File: config.mk
export PLATFORM = ihp-sg13g2
export DESIGN_NAME = muxl1_serializer
export DESIGN_NICKNAME = d
export VERILOG_FILES = /design/src/rtl/muxl1_serializer.sv
export SDC_FILE = /design/constraint.sdc
export NUM_CORES = 1
export LEC_CHECK = 0
export BUFFER_PORTS_ARGS = -buffer_cell sg13g2_buf_4
export CAP_MARGIN = 20
export CORE_UTILIZATION = 50
export DETAILED_ROUTE_END_ITERATION = 12
export GPL_ROUTABILITY_DRIVEN = 0
export PLACE_DENSITY = 0.78
export SLEW_MARGIN = 5
export SYNTH_ARGS = -nofsm -noshare
export SYNTH_HDL_FRONTEND = slang
export SYNTH_SLANG_ARGS = --single-unit
File: constraint.sdc
create_clock -name clk_f -period 0.9 [get_ports clk_f]
set_input_delay 0.09 -clock clk_f [delete_from_list [all_inputs] [get_ports clk_f]]
set_output_delay 0.09 -clock clk_f [all_outputs]
set_load 0.01 [all_outputs]
File: src/rtl/muxl1_serializer.sv
// Lane serializer: captures a group of LANES parallel lanes and emits them
// one per clock, lowest lane first, tagged with the source lane index.
module muxl1_serializer #(
  parameter int WIDTH        = 8,
  parameter int LANES        = 4,
  parameter int SKIP_INVALID = 0,
  localparam int IW          = $clog2(LANES)
) (
  input  logic                   clk_f,
  input  logic                   reset_L,
  input  logic [WIDTH*LANES-1:0] data_in,
  input  logic [LANES-1:0]       valid_in,
  input  logic                   load,
  output logic                   ready,
  output logic [WIDTH-1:0]       data_out,
  output logic                   valid_out,
  output logic [IW-1:0]          lane_out,
  output logic                   overrun
);

  localparam bit SKIP = (SKIP_INVALID != 0);

  typedef enum logic {IDLE, SHIFT} state_t;

  state_t            state_reg, state_next;
  logic [IW-1:0]     ptr_reg, ptr_next;
  logic [WIDTH-1:0]  hold_data_reg  [LANES];
  logic              hold_valid_reg [LANES];

  logic [LANES-1:0]  above_mask;
  logic [IW-1:0]     in_first;
  logic [IW-1:0]     skip_next;
  logic              skip_more;
  logic              last_slot;
  logic              accept;
  logic              take;
  logic [IW-1:0]     first_lane;

  // Holding registers, one lane per generate iteration.
  for (genvar gi = 0; gi < LANES; gi++) begin : g_lane
    assign above_mask[gi] = hold_valid_reg[gi] && (gi > int'(ptr_reg));

    always_ff @(posedge clk_f) begin
      if (!reset_L) begin
        hold_data_reg[gi]  <= '0;
        hold_valid_reg[gi] <= 1'b0;
      end else if (take) begin
        hold_data_reg[gi]  <= data_in[gi*WIDTH +: WIDTH];
        hold_valid_reg[gi] <= valid_in[gi];
      end
    end
  end

  // Lowest set bit of the incoming valid mask and of the pending lanes above ptr.
  always_comb begin
    in_first  = '0;
    skip_next = '0;
    for (int i = LANES - 1; i >= 0; i--) begin
      if (valid_in[i])   in_first  = IW'(i);
      if (above_mask[i]) skip_next = IW'(i);
    end
  end

  assign skip_more  = |above_mask;
  assign last_slot  = (state_reg == SHIFT) &&
                      (SKIP ? !skip_more : (ptr_reg == IW'(LANES - 1)));
  assign ready      = reset_L && ((state_reg == IDLE) || last_slot);
  assign accept     = load && ready;
  // In skip mode an all-invalid group has nothing to emit, so it is not taken.
  assign take       = accept && (!SKIP || (|valid_in));
  assign first_lane = SKIP ? in_first : '0;

  always_comb begin
    state_next = state_reg;
    ptr_next   = ptr_reg;
    case (state_reg)
      IDLE: begin
        if (take) begin
          state_next = SHIFT;
          ptr_next   = first_lane;
        end
      end
      SHIFT: begin
        if (take) begin
          ptr_next = first_lane;
        end else if (last_slot) begin
          state_next = IDLE;
        end else begin
          ptr_next = SKIP ? skip_next : ptr_reg + IW'(1);
        end
      end
      default: state_next = IDLE;
    endcase
  end

  always_ff @(posedge clk_f) begin
    if (!reset_L) begin
      state_reg <= IDLE;
      ptr_reg   <= '0;
      data_out  <= '0;
      valid_out <= 1'b0;
      lane_out  <= '0;
      overrun   <= 1'b0;
    end else begin
      state_reg <= state_next;
      ptr_reg   <= ptr_next;
      if (load && !ready) overrun <= 1'b1;
      if (state_reg == SHIFT) begin
        data_out  <= hold_valid_reg[ptr_reg] ? hold_data_reg[ptr_reg] : '0;
        valid_out <= hold_valid_reg[ptr_reg];
        lane_out  <= ptr_reg;
      end else begin
        // lane_out keeps the last emitted index while idle.
        data_out  <= '0;
        valid_out <= 1'b0;
      end
    end
  end

endmodule

==> results of run 1 <==
-- worst min-delay path, cell delays in order --
cell	delay [ns]
buf_4	0.07
a21oi_1	0.05
nor2_1	0.03
-- layer usage --
metal / routed length, um / track usage (%)
Metal3: 3090 / 9.40
Metal5: 0 / 0
Metal2: 3940 / 15.6
Metal4: 16 / 0
-- synth_stat cells --
library cell / count
dfrbpq_1: 53
mux2_1: 38
and2_1: 37
a21oi_1: 15
inv_1: 12
mux4_1: 8
buf_1: 6
nand2_1: 4
nand2b_1: 4
buf_16: 3
a221oi_1: 2
buf_2: 2
nand4_1: 2
a21o_1: 1
buf_4: 1
buf_8: 1
nand2_2: 1
nand3_1: 1
nand3b_1: 1
nor2_1: 1
tiehi: 1
-- worst paths after layout --
path                            from                      to  slack [ns]
min reg2reg     overrun$_SDFFE_PN0P_    overrun$_SDFFE_PN0P_        0.30
max reg2reg  ptr_reg[0]$_SDFFE_PN0P_  data_out[3]$_SDFF_PN0_        0.04
max          ptr_reg[0]$_SDFFE_PN0P_  data_out[3]$_SDFF_PN0_        0.04
min                             load    state_reg$_SDFF_PN0_        0.04
-- what timing repair did --
item,CTS,global route
endpoints found under the setup margin,13,41
endpoints found under the hold margin,0,0
pin swaps,0,1
resized for setup,5,10
-- area by class of cell --
class                      instances  share of cell area, %
sequential                        53                   44.4
timing repair buffer              76                   17.3
multi-input combinational        115                   28.1
clock inverter                     3                  0.279
clock buffer                       9                   2.23
tie                               53                   6.58
inverter                          12                   1.12
-- through the flow --
step / util, % / setup WS (ns) / power [uW]
floorplan: - / 0.0554 / 3710
global placement: 65.5 / 0.0393 / 3840
detailed placement: 65.5 / 0.00397 / 3850
CTS: 67.6 / 0.0000820 / 4720
global route: 68.2 / -0.0209 / 4860
finish: 68.2 / 0.0352 / 4710
-- power by group through the flow --
stage / logic [uW] / registers [uW] / clock network, uW
after floorplan: 302 / 3410 / 0
after global placement: 423 / 3420 / 0
after detailed placement: 430 / 3420 / 0
after CTS: 442 / 3380 / 899
after global routing: 494 / 3380 / 987
final: 452 / 3380 / 875
-- cells by family (layout without fill, tap and decap cells) --
| kind of cell | count (synthesis) | in the layout | synth area share (%) |
|---|---|---|---|
| other | 1 | 53 | 0.160 |
| muxes | 46 | 46 | 21.9 |
| and+or+nand+nor | 51 | 51 | 10.2 |
| buffers and inverters | 25 | 100 | 6.63 |
| AOI/OAI and AO/OA | 18 | 18 | 3.92 |
| DFF | 53 | 53 | 57.2 |
==> results.md, run 1 <==
- Status: finished clean
- # Taps: 0
- Part of the power in registers: 71.8%
- Routed WL: 7.05 mm
- Clock sink count: 53
- Psw: 698 uW
- Critical Path RT: 1.01 ns
- Antenna violations before repair: 0
- Layout area overhead: 28.9%
- Share of cells above drive strength 1: 24.3%
- IO Port Bufs: 51
- Clock latency on the worst-skew pair: 0.23 ns
- Clock-pin slew on the worst setup and hold paths: 0.05 ns
- Cell count after synthesis: 194
- Fin crit share: 96.1%
- Pint: 4010 uW
- Initial Util: 52.9%
- Sequential element share of the synthesized area: 57.2%
- YS warnings: 1
- Layout Skew: 0.00343 ns
- Fin. Hold Viols: 0
- Largest net degree at the start of global routing: 9
- Worst Setup End Kind: register
- Most common cell after layout, fill and taps aside: buf_4
- CORE AREA: 8580 um^2
- Sequential Area: 2600 um^2
- PD cells: slightly above 800 nW/um^2
- Slew Limit Fails: 0
- CP max stage delay: 0.28 ns
- Clock root cell: buf_4
- Area of the multi-input gates: 1640 um^2
- Setup Viol. Count Final: 0
- Placed Cells: 309
- Max-fanout violation count: 0
- Switching share of total power: 14.8%
- I/O pin cnt: 52
- Drt wl/cell: 22.0 um
- Max VDD drop: 0.00565 V
- Final nets: 359
- Post-synth cell types: 21
- Setup Crit Path Kind: reg -> reg
- Critical-path top delay cell: mux4_1
- CTS tree: done
- RSZ-0062 raised after global routing: yes
- Crit path max fanout: 4
- CTS HTree Levels: 3
- Cts hold-fix bufs: 0
- Worst rel slew slack: 92.6%
- Fillers: 408
- Leakage power: 0.208 uW
- Die Wd: 130 um
- Synth Cell Area: 4540 um^2
- Detailed Route Iter0 Violations: 80
- Final Cell Area: slightly below 6000 um^2
- Worst-Margin Slew: 0.185 ns
- Dominant cell type by area after synthesis: dfrbpq_1
- ANT cells: 0
- Max Clock Freq: 1160 MHz
- Row count: 24
- Startpoint types: register
- Hold WS: 0.0428 ns
- R2r worst-path depth: 4
- Most frequent cells in the layout: buf_4, tiehi, dfrbpq_1, mux2_1, and2_1
- First-pass iteration count of the detailed router: 3
- DRC: 0
- Global-route wire length before repair: 11.4 mm
- Final antenna-violating net count: 0
- Hold Path Cell Cnt: 3
- Crit path buffers/inverters: 2
- Critical path arrival: 0.97 ns
- Detail Placement HPWL: 5.66 mm
- Top delay family on crit path: multiplexers
- Max-cap viol count: 0
- Post-synth top area share: roughly 57%
- Vias: ~1,600
- CP Depth: 4
- Die ar.: 17,000 um^2
- Gate power share: 9.6%
- Power share of the clock group: about a fifth
- Non-filler cells, final: 321
- Routed vias/inst: slightly below 5
- Min-Delay Path Class: in -> reg
- GRT Overall Usage: 6.07%
- Vias in the first global route: approximately 1,800
- Die Span Y: 130 um
- Largest cells by area after synthesis: dfrbpq_1, mux2_1, and2_1, mux4_1, a21oi_1
- Area after DPL: approximately 5600 um^2
- Clock Tree Buf Depth: 2
- Syn avg cell area: 23.4 um^2
- Max reg flops: 32
- Synthesis-stage register bit count: 53
- Setup TNS: 0 ns
- Setup bufs post-CTS: 0
- CTS buffer count: 9
- GR Overflow Total: 0
- Tmin final: a little under 0.9 ns
- CP Cell Sequence: buf_1 > mux4_1 > inv_1 > a21oi_1
(Power assumes the default switching activity.)
==> run 2, diff against run 1 <==
Settings changed: CORE_UTILIZATION 50 to 55, PLACE_DENSITY 0.78 to 0.81.
Clock period 0.9 ns to 0.8 ns, I/O delays scaled along.
==> run 2 against run 1 <==
Compared with the run above:
- the run now ends with negative setup slack unresolved
- non-clock buffer count is 8 higher
- die area fell by 6.7%
- register-to-register slack worse by 0.08 ns
- combinational power up 35%
- clock power rose by 19%
- first-iteration DRC count is 30% lower
- sequential cell count stayed put
- clock skew up 0.0037 ns
- cell area up 7.3%
- worst hold slack got worse by 0.0040 ns
- critical path depth rose by 1
==> results.md, run 2 (synthesis results as in run 1) <==
- RR Endpoint: hold_data_reg[1][3]$_SDFFCE_PN0P_
- PD cells: 869 nW/um^2 (+8.1%)
- Routed vias/inst: 5.05 (+1.9%)
- CTS buffer count: 9 (unchanged)
- R2r worst-path depth: 5 (+1)
- Setup Viol. Count Final: 45 (+45)
- Final antenna-violating net count: 0 (unchanged)
- Row count: 23 (-4.2%)
- Utilization after layout: 80.0% (+12 points)
- Critical path arrival: 0.96 ns (about the same)
- GR Overflow Total: 0 (unchanged)
- Initial Util: 57.9% (+4.9 points)
- Most frequent cells in the layout: buf_4, tiehi, dfrbpq_1, mux2_1, and2_1
- # Taps: 0 (unchanged)
- Most common cell after layout, fill and taps aside: buf_4
- Setup Crit Path Kind: reg -> reg
- Global-route wire length before repair: 11.5 mm (+0.81%)
- Power share of the clock group: 19.0% (+0.4 points)
- Max-fanout violation count: 0 (unchanged)
- Max-cap viol count: 0 (unchanged)
- First-pass iteration count of the detailed router: 4 (+1)
- Metal3 routed WL: 3.11 mm (+0.49%)
- Die ar.: 15,800 um^2 (-6.7%)
- I/O pin cnt: 52 (unchanged)
- Clock sink count: 53 (unchanged)
- Cts hold-fix bufs: 0 (unchanged)
- Hold Path Cell Cnt: 2 (-1)
- Startpoint types: register
- Max VDD drop: 0.00629 V (+11%)
- Die Wd: 126 um (-3.4%)
- Drt wl/cell: 23.4 um (+6.5%)
- Layout Skew: 0.00709 ns (+0.00367 ns)
- Vias: 1,678 (+5.4%)
- Psw: 829 uW (+19%)
- Worst rel slew slack: 93.8% (+1.2 points)
- Clock Tree Buf Depth: 2 (unchanged)
- Dpl ws: -0.0353 ns (-0.0392 ns)
- GRT Overall Usage: 6.76% (+0.69 points)
- Fin crit share: 106% (+9.9 points)
- Worst hold path startpoint: data_in[2]
- Die Span Y: 126 um (-3.4%)
- Hold Path Sink: hold_data_reg[0][2]$_SDFFCE_PN0P_
- Switching share of total power: 15.2% (+0.38 points)
- Critical Path RT: 0.91 ns (-0.10 ns)
- Part of the power in registers: 69.7% (-2.1 points)
- Routed wl Metal4: 143 um (+790%)
- Clock-pin slew on the worst setup and hold paths: 0.05 ns (about the same)
- Status: finished with violations
- Max reg flops: 32 (unchanged)
- DRC: 0 (unchanged)
- CTS HTree Levels: 3 (unchanged)
- Leakage power: 0.155 uW (-26%)
- Min-Delay Path Class: in -> reg
- Largest net degree at the start of global routing: 9 (unchanged)
- Tmin final: 0.848 ns (-0.0169 ns)
- CTS tree: done
- Worst reg-to-reg setup slack: -0.05 ns (-0.08 ns)
- CORE AREA: 7850 um^2 (-8.5%)
- Worst Setup End Kind: register
- Detailed Route Iter0 Violations: 56 (-30%)
- Final worst slack: -0.0479 ns (-0.0831 ns)
- Non-filler cells, final: 332 (+3.4%)
- Vias in the first global route: 1,776 (-1.4%)
- Clock root cell: buf_4
- Clock latency on the worst-skew pair: 0.23 ns (about the same)
- Max Clock Freq: 1180 MHz (+2.0%)
- IO Port Bufs: 51 (unchanged)
- Layout area overhead: 38.2%
- Detail Placement HPWL: 5.75 mm (+1.5%)
- Crit path max fanout: 8 (+4)
- Pint: 4630 uW (+15%)
- R2R Path Start: ptr_reg[0]$_SDFFE_PN0P_
- Gate power share: 11.2% (+1.6 points)
- RSZ-0062 raised after global routing: yes
- Routed WL: 7.77 mm (+10%)
- Metal2 Routed Length: 4.52 mm (+15%)
- Placed Cells: 312 (+0.97%)
- Final nets: 367 (+2.2%)
- ANT cells: 0 (unchanged)
- Slew Limit Fails: 0 (unchanged)
- Worst-Margin Slew: 0.155 ns (-0.0301 ns)
- Violated checks: negative setup slack
- Fin. Hold Viols: 0 (unchanged)
- Antenna violations before repair: 0 (unchanged)
- Share of cells above drive strength 1: 30.7% (+6.4 points)
-- run 2: cell count changes in the layout (fill, tap and decap cells not counted), moves of 3 or more --
cell and delta:
a21oi_1 -8, a21oi_2 +8, buf_16 +4, buf_8 +9, dfrbpq_1 -3, dfrbpq_2 +3
-- run 2: critical path, cell delays in order, from the launching register on --
cell and delay [ns]:
dfrbpq_2 0.21, nand2_2 0.05, a21o_2 0.16, buf_8 0.10, buf_16 0.08, mux2_1 0.13
-- run 2: stage by stage --
stage                     area (um^2)  power, uW  hold WS (ns)  TNS, ns
after global placement           5790       4360         0.274   -0.153
after floorplan                  4920       4180         0.175  -0.0375
after global routing             6270       5610        0.0132    -2.80
final                            6270       5450        0.0388    -1.41
after CTS                        6180       5440        0.0310   -0.901
after detailed placement         5790       4380         0.275   -0.666
-- run 2: area by class of cell --
| cell class | instances | area [um^2] |
|---|---|---|
| clock buffers | 12 | 152 |
| clock inverters | 3 | 16.3 |
| fillers | 281 | 1570 |
| inverters | 12 | 65.3 |
| multi-input cells | 115 | 1700 |
| flip-flops and latches | 53 | 2600 |
| tie cells | 53 | 385 |
| repair buffers | 84 | 1350 |
-- run 2: power groups by stage --
| stage | registers (uW) | clock network, uW | logic (uW) |
|---|---|---|---|
| floorplan | 3840 | 0 | 339 |
| global placement | 3840 | 0 | 518 |
| detailed placement | 3850 | 0 | 526 |
| CTS | 3800 | 1060 | 579 |
| global route | 3810 | 1150 | 657 |
| finish | 3800 | 1040 | 612 |
-- run 2: how the worst max path moves through the flow --
stage                                  startpoint                                end  slack [ns]  depth (start not counted)
final                     ptr_reg[0]$_SDFFE_PN0P_  hold_data_reg[1][3]$_SDFFCE_PN0P_       -0.05                          5
after CTS                    state_reg$_SDFF_PN0_                              ready       -0.04                          4
after detailed placement  ptr_reg[1]$_SDFFE_PN0P_        hold_valid_reg[1]$_DFFE_PP_       -0.04                          5
after global routing      ptr_reg[0]$_SDFFE_PN0P_                              ready       -0.08                          4
after floorplan           ptr_reg[0]$_SDFFE_PN0P_  hold_data_reg[0][5]$_SDFFCE_PN0P_      -0.001                          5
after global placement    ptr_reg[1]$_SDFFE_PN0P_          hold_valid_reg[2]$_DFF_P_       -0.02                          5
-- run 2: what timing repair did --
action | CTS | global route
cloned | 0 | 0
setup endpoints to repair | 41 | 48
resized for setup | 22 | 13
pin swaps | 8 | 4
setup buffers | 4 | 2
-- run 2: layer usage --
| metal | track usage (%) | part of all wire [%] |
|---|---|---|
| Metal5 | 0 | 0 |
| Metal4 | 0 | 1.8 |
| Metal3 | 9.95 | 40 |
| Metal2 | 18.1 | 58 |
==> run 3, diff against run 2 <==
Settings changed: CORE_MARGIN set to 17.
==> run 3 against run 2 <==
Compared with the run above:
- the run still ends with negative setup slack unresolved
- cell area is 0.75% higher
- non-clock buffer count is 6 higher
- register-to-register slack hardly changed
- wire length is 2.3% lower
- power is 0.20% lower
- core utilization is 0.60 points higher
- cell count is 1.8% higher
- clock skew is 0.0015 ns higher
- sequential cell count stayed put
- critical path depth stayed put
- setup slack worse by 0.0033 ns
- via count is 1.3% lower
- critical path type unchanged
- critical endpoint is now hold_data_reg[2][4]$_SDFFCE_PN0P_
- highest routed layer unchanged
==> results.md, run 3 (synthesis results as in run 1) <==
- # Taps: 0 (unchanged)
- Max Clock Freq: 1170 MHz (-0.39%)
- Drt wl/cell: 22.5 um (-4.1%)
- ANT cells: 0 (unchanged)
- Vias: 1,657 (-1.3%)
- Startpoint types: register
- Final worst slack: -0.0512 ns (-0.00331 ns)
- Row count: 23 (unchanged)
- Hold WS: 0.0286 ns (-0.0103 ns)
- Largest net degree at the start of global routing: 9 (unchanged)
- Fin. Hold Viols: 0 (unchanged)
- Max-fanout violation count: 0 (unchanged)
- Initial Util: 57.9% (unchanged)
- Slew Limit Fails: 0 (unchanged)
- Share of cells above drive strength 1: 29.9% (-0.84 points)
- Fin crit share: 106% (+0.41 points)
- Most common cell after layout, fill and taps aside: buf_4
- Clock latency on the worst-skew pair: 0.24 ns (about the same)
- CORE AREA: 7850 um^2 (unchanged)
- Final antenna-violating net count: 0 (unchanged)
- Global-route wire length before repair: 11.4 mm (-1.4%)
- Cts hold-fix bufs: 0 (unchanged)
- CTS tree: done
- Clock Tree Buf Depth: 2 (unchanged)
- Violated checks: negative setup slack
- Die Span Y: 125 um (-0.79%)
- GRT Overall Usage: 6.77% (+0.012 points)
- First-pass iteration count of the detailed router: 4 (unchanged)
- DRC: 0 (unchanged)
- Crit path max fanout: 8 (unchanged)
- Final nets: 373 (+1.6%)
- Layout area overhead: 39.2%
- Leakage power: 0.154 uW (-0.89%)
- CTS buffer count: 9 (unchanged)
- CTS HTree Levels: 3 (unchanged)
- Max VDD drop: 0.00860 V (+37%)
- Clock sink count: 53 (unchanged)
- Vias in the first global route: 1,829 (+3.0%)
- Antenna violations before repair: 0 (unchanged)
- I/O pin cnt: 52 (unchanged)
- Status: finished with violations
- Die Wd: 125 um (-0.79%)
- Routed vias/inst: 4.90 (-3.0%)
- Critical Path RT: 0.91 ns (about the same)
- Setup Crit Path Kind: reg -> reg
- IO Port Bufs: 51 (unchanged)
- Worst Setup End Kind: register
- Setup Viol. Count Final: 44 (-2.2%)
- Clock root cell: buf_4
- Routed WL: 7.59 mm (-2.3%)
- Tmin final: 0.851 ns (+0.00331 ns)
- Max reg flops: 32 (unchanged)
- Clock-pin slew on the worst setup and hold paths: 0.05 ns (about the same)
- Detail Placement HPWL: 5.85 mm (+1.7%)
- Worst rel slew slack: 93.5% (-0.32 points)
- Critical path arrival: 0.97 ns (about the same)
- GR Overflow Total: 0 (unchanged)
- RSZ-0062 raised after global routing: yes
- Worst-Margin Slew: 0.163 ns (+0.00810 ns)
- PD cells: 861 nW/um^2 (-0.94%)
- Setup TNS: -1.57 ns (-0.165 ns)
- Min-Delay Path Class: in -> reg
- Layout Skew: 0.00860 ns (+0.00150 ns)
- Die ar.: 15,600 um^2 (-1.6%)
- Max-cap viol count: 0 (unchanged)
- Most frequent cells in the layout: buf_4, tiehi, dfrbpq_1, mux2_1, and2_1
- Detailed Route Iter0 Violations: 58 (+3.6%)
==> run 3: cell type report <==
type / count / area (um^2)
clock inverters: 3 / 16.3
fillers: 280 / 1520
repair buffers: 90 / 1410
tie cells: 53 / 385
inverters: 12 / 65.3
clock buffers: 12 / 152
multi-input cells: 115 / 1690
flip-flops and latches: 53 / 2600
==> run 3: report_power, final <==
part	internal, uW	switching [uW]
Sequential	3760	50.0
Clock	468	555
Combinational	408	206
Total	4630	811
==> run 3: final timing paths <==
check | from | endpoint | slack [ns] | cells past startpoint
setup / recovery | ptr_reg[1]$_SDFFE_PN0P_ | hold_data_reg[2][4]$_SDFFCE_PN0P_ | -0.05 | 5
hold / removal | data_in[6] | hold_data_reg[0][6]$_SDFFCE_PN0P_ | 0.03 | 2
setup reg to reg | ptr_reg[1]$_SDFFE_PN0P_ | hold_data_reg[2][4]$_SDFFCE_PN0P_ | -0.05 | 5
hold reg to reg | overrun$_SDFFE_PN0P_ | overrun$_SDFFE_PN0P_ | 0.30 | 2
==> run 3: worst max-delay path, stage by stage (launching register included) <==
cell and delay, ns:
dfrbpq_2 0.20, nand2_2 0.06, a21o_2 0.16, buf_8 0.10, buf_16 0.08, mux2_1 0.13
==> run 3: layer usage <==
layer   wire length [um]  global-route usage (%)
Metal5                 0                       0
Metal4                59                       0
Metal3              3030                    9.70
Metal2              4500                    18.6
==> run 3: stage by stage <==
step	total power (uW)	worst slack [ns]	cells	area [um^2]	util [%]
floorplan	4180	-0.00126	246	4920	-
global placement	4380	-0.0253	317	5860	74.6
detailed placement	4390	-0.0514	317	5860	74.6
CTS	5420	-0.0634	335	6140	78.3
global route	5640	-0.0909	338	6320	80.6
finish	5440	-0.0512	338	6320	80.6
==> run 3: repair_timing <==
action	CTS	global route
endpoints found under the setup margin	44	47
hold endpoints to repair	0	0
resized for setup	11	19
pin swaps	3	9
setup buffers	3	3
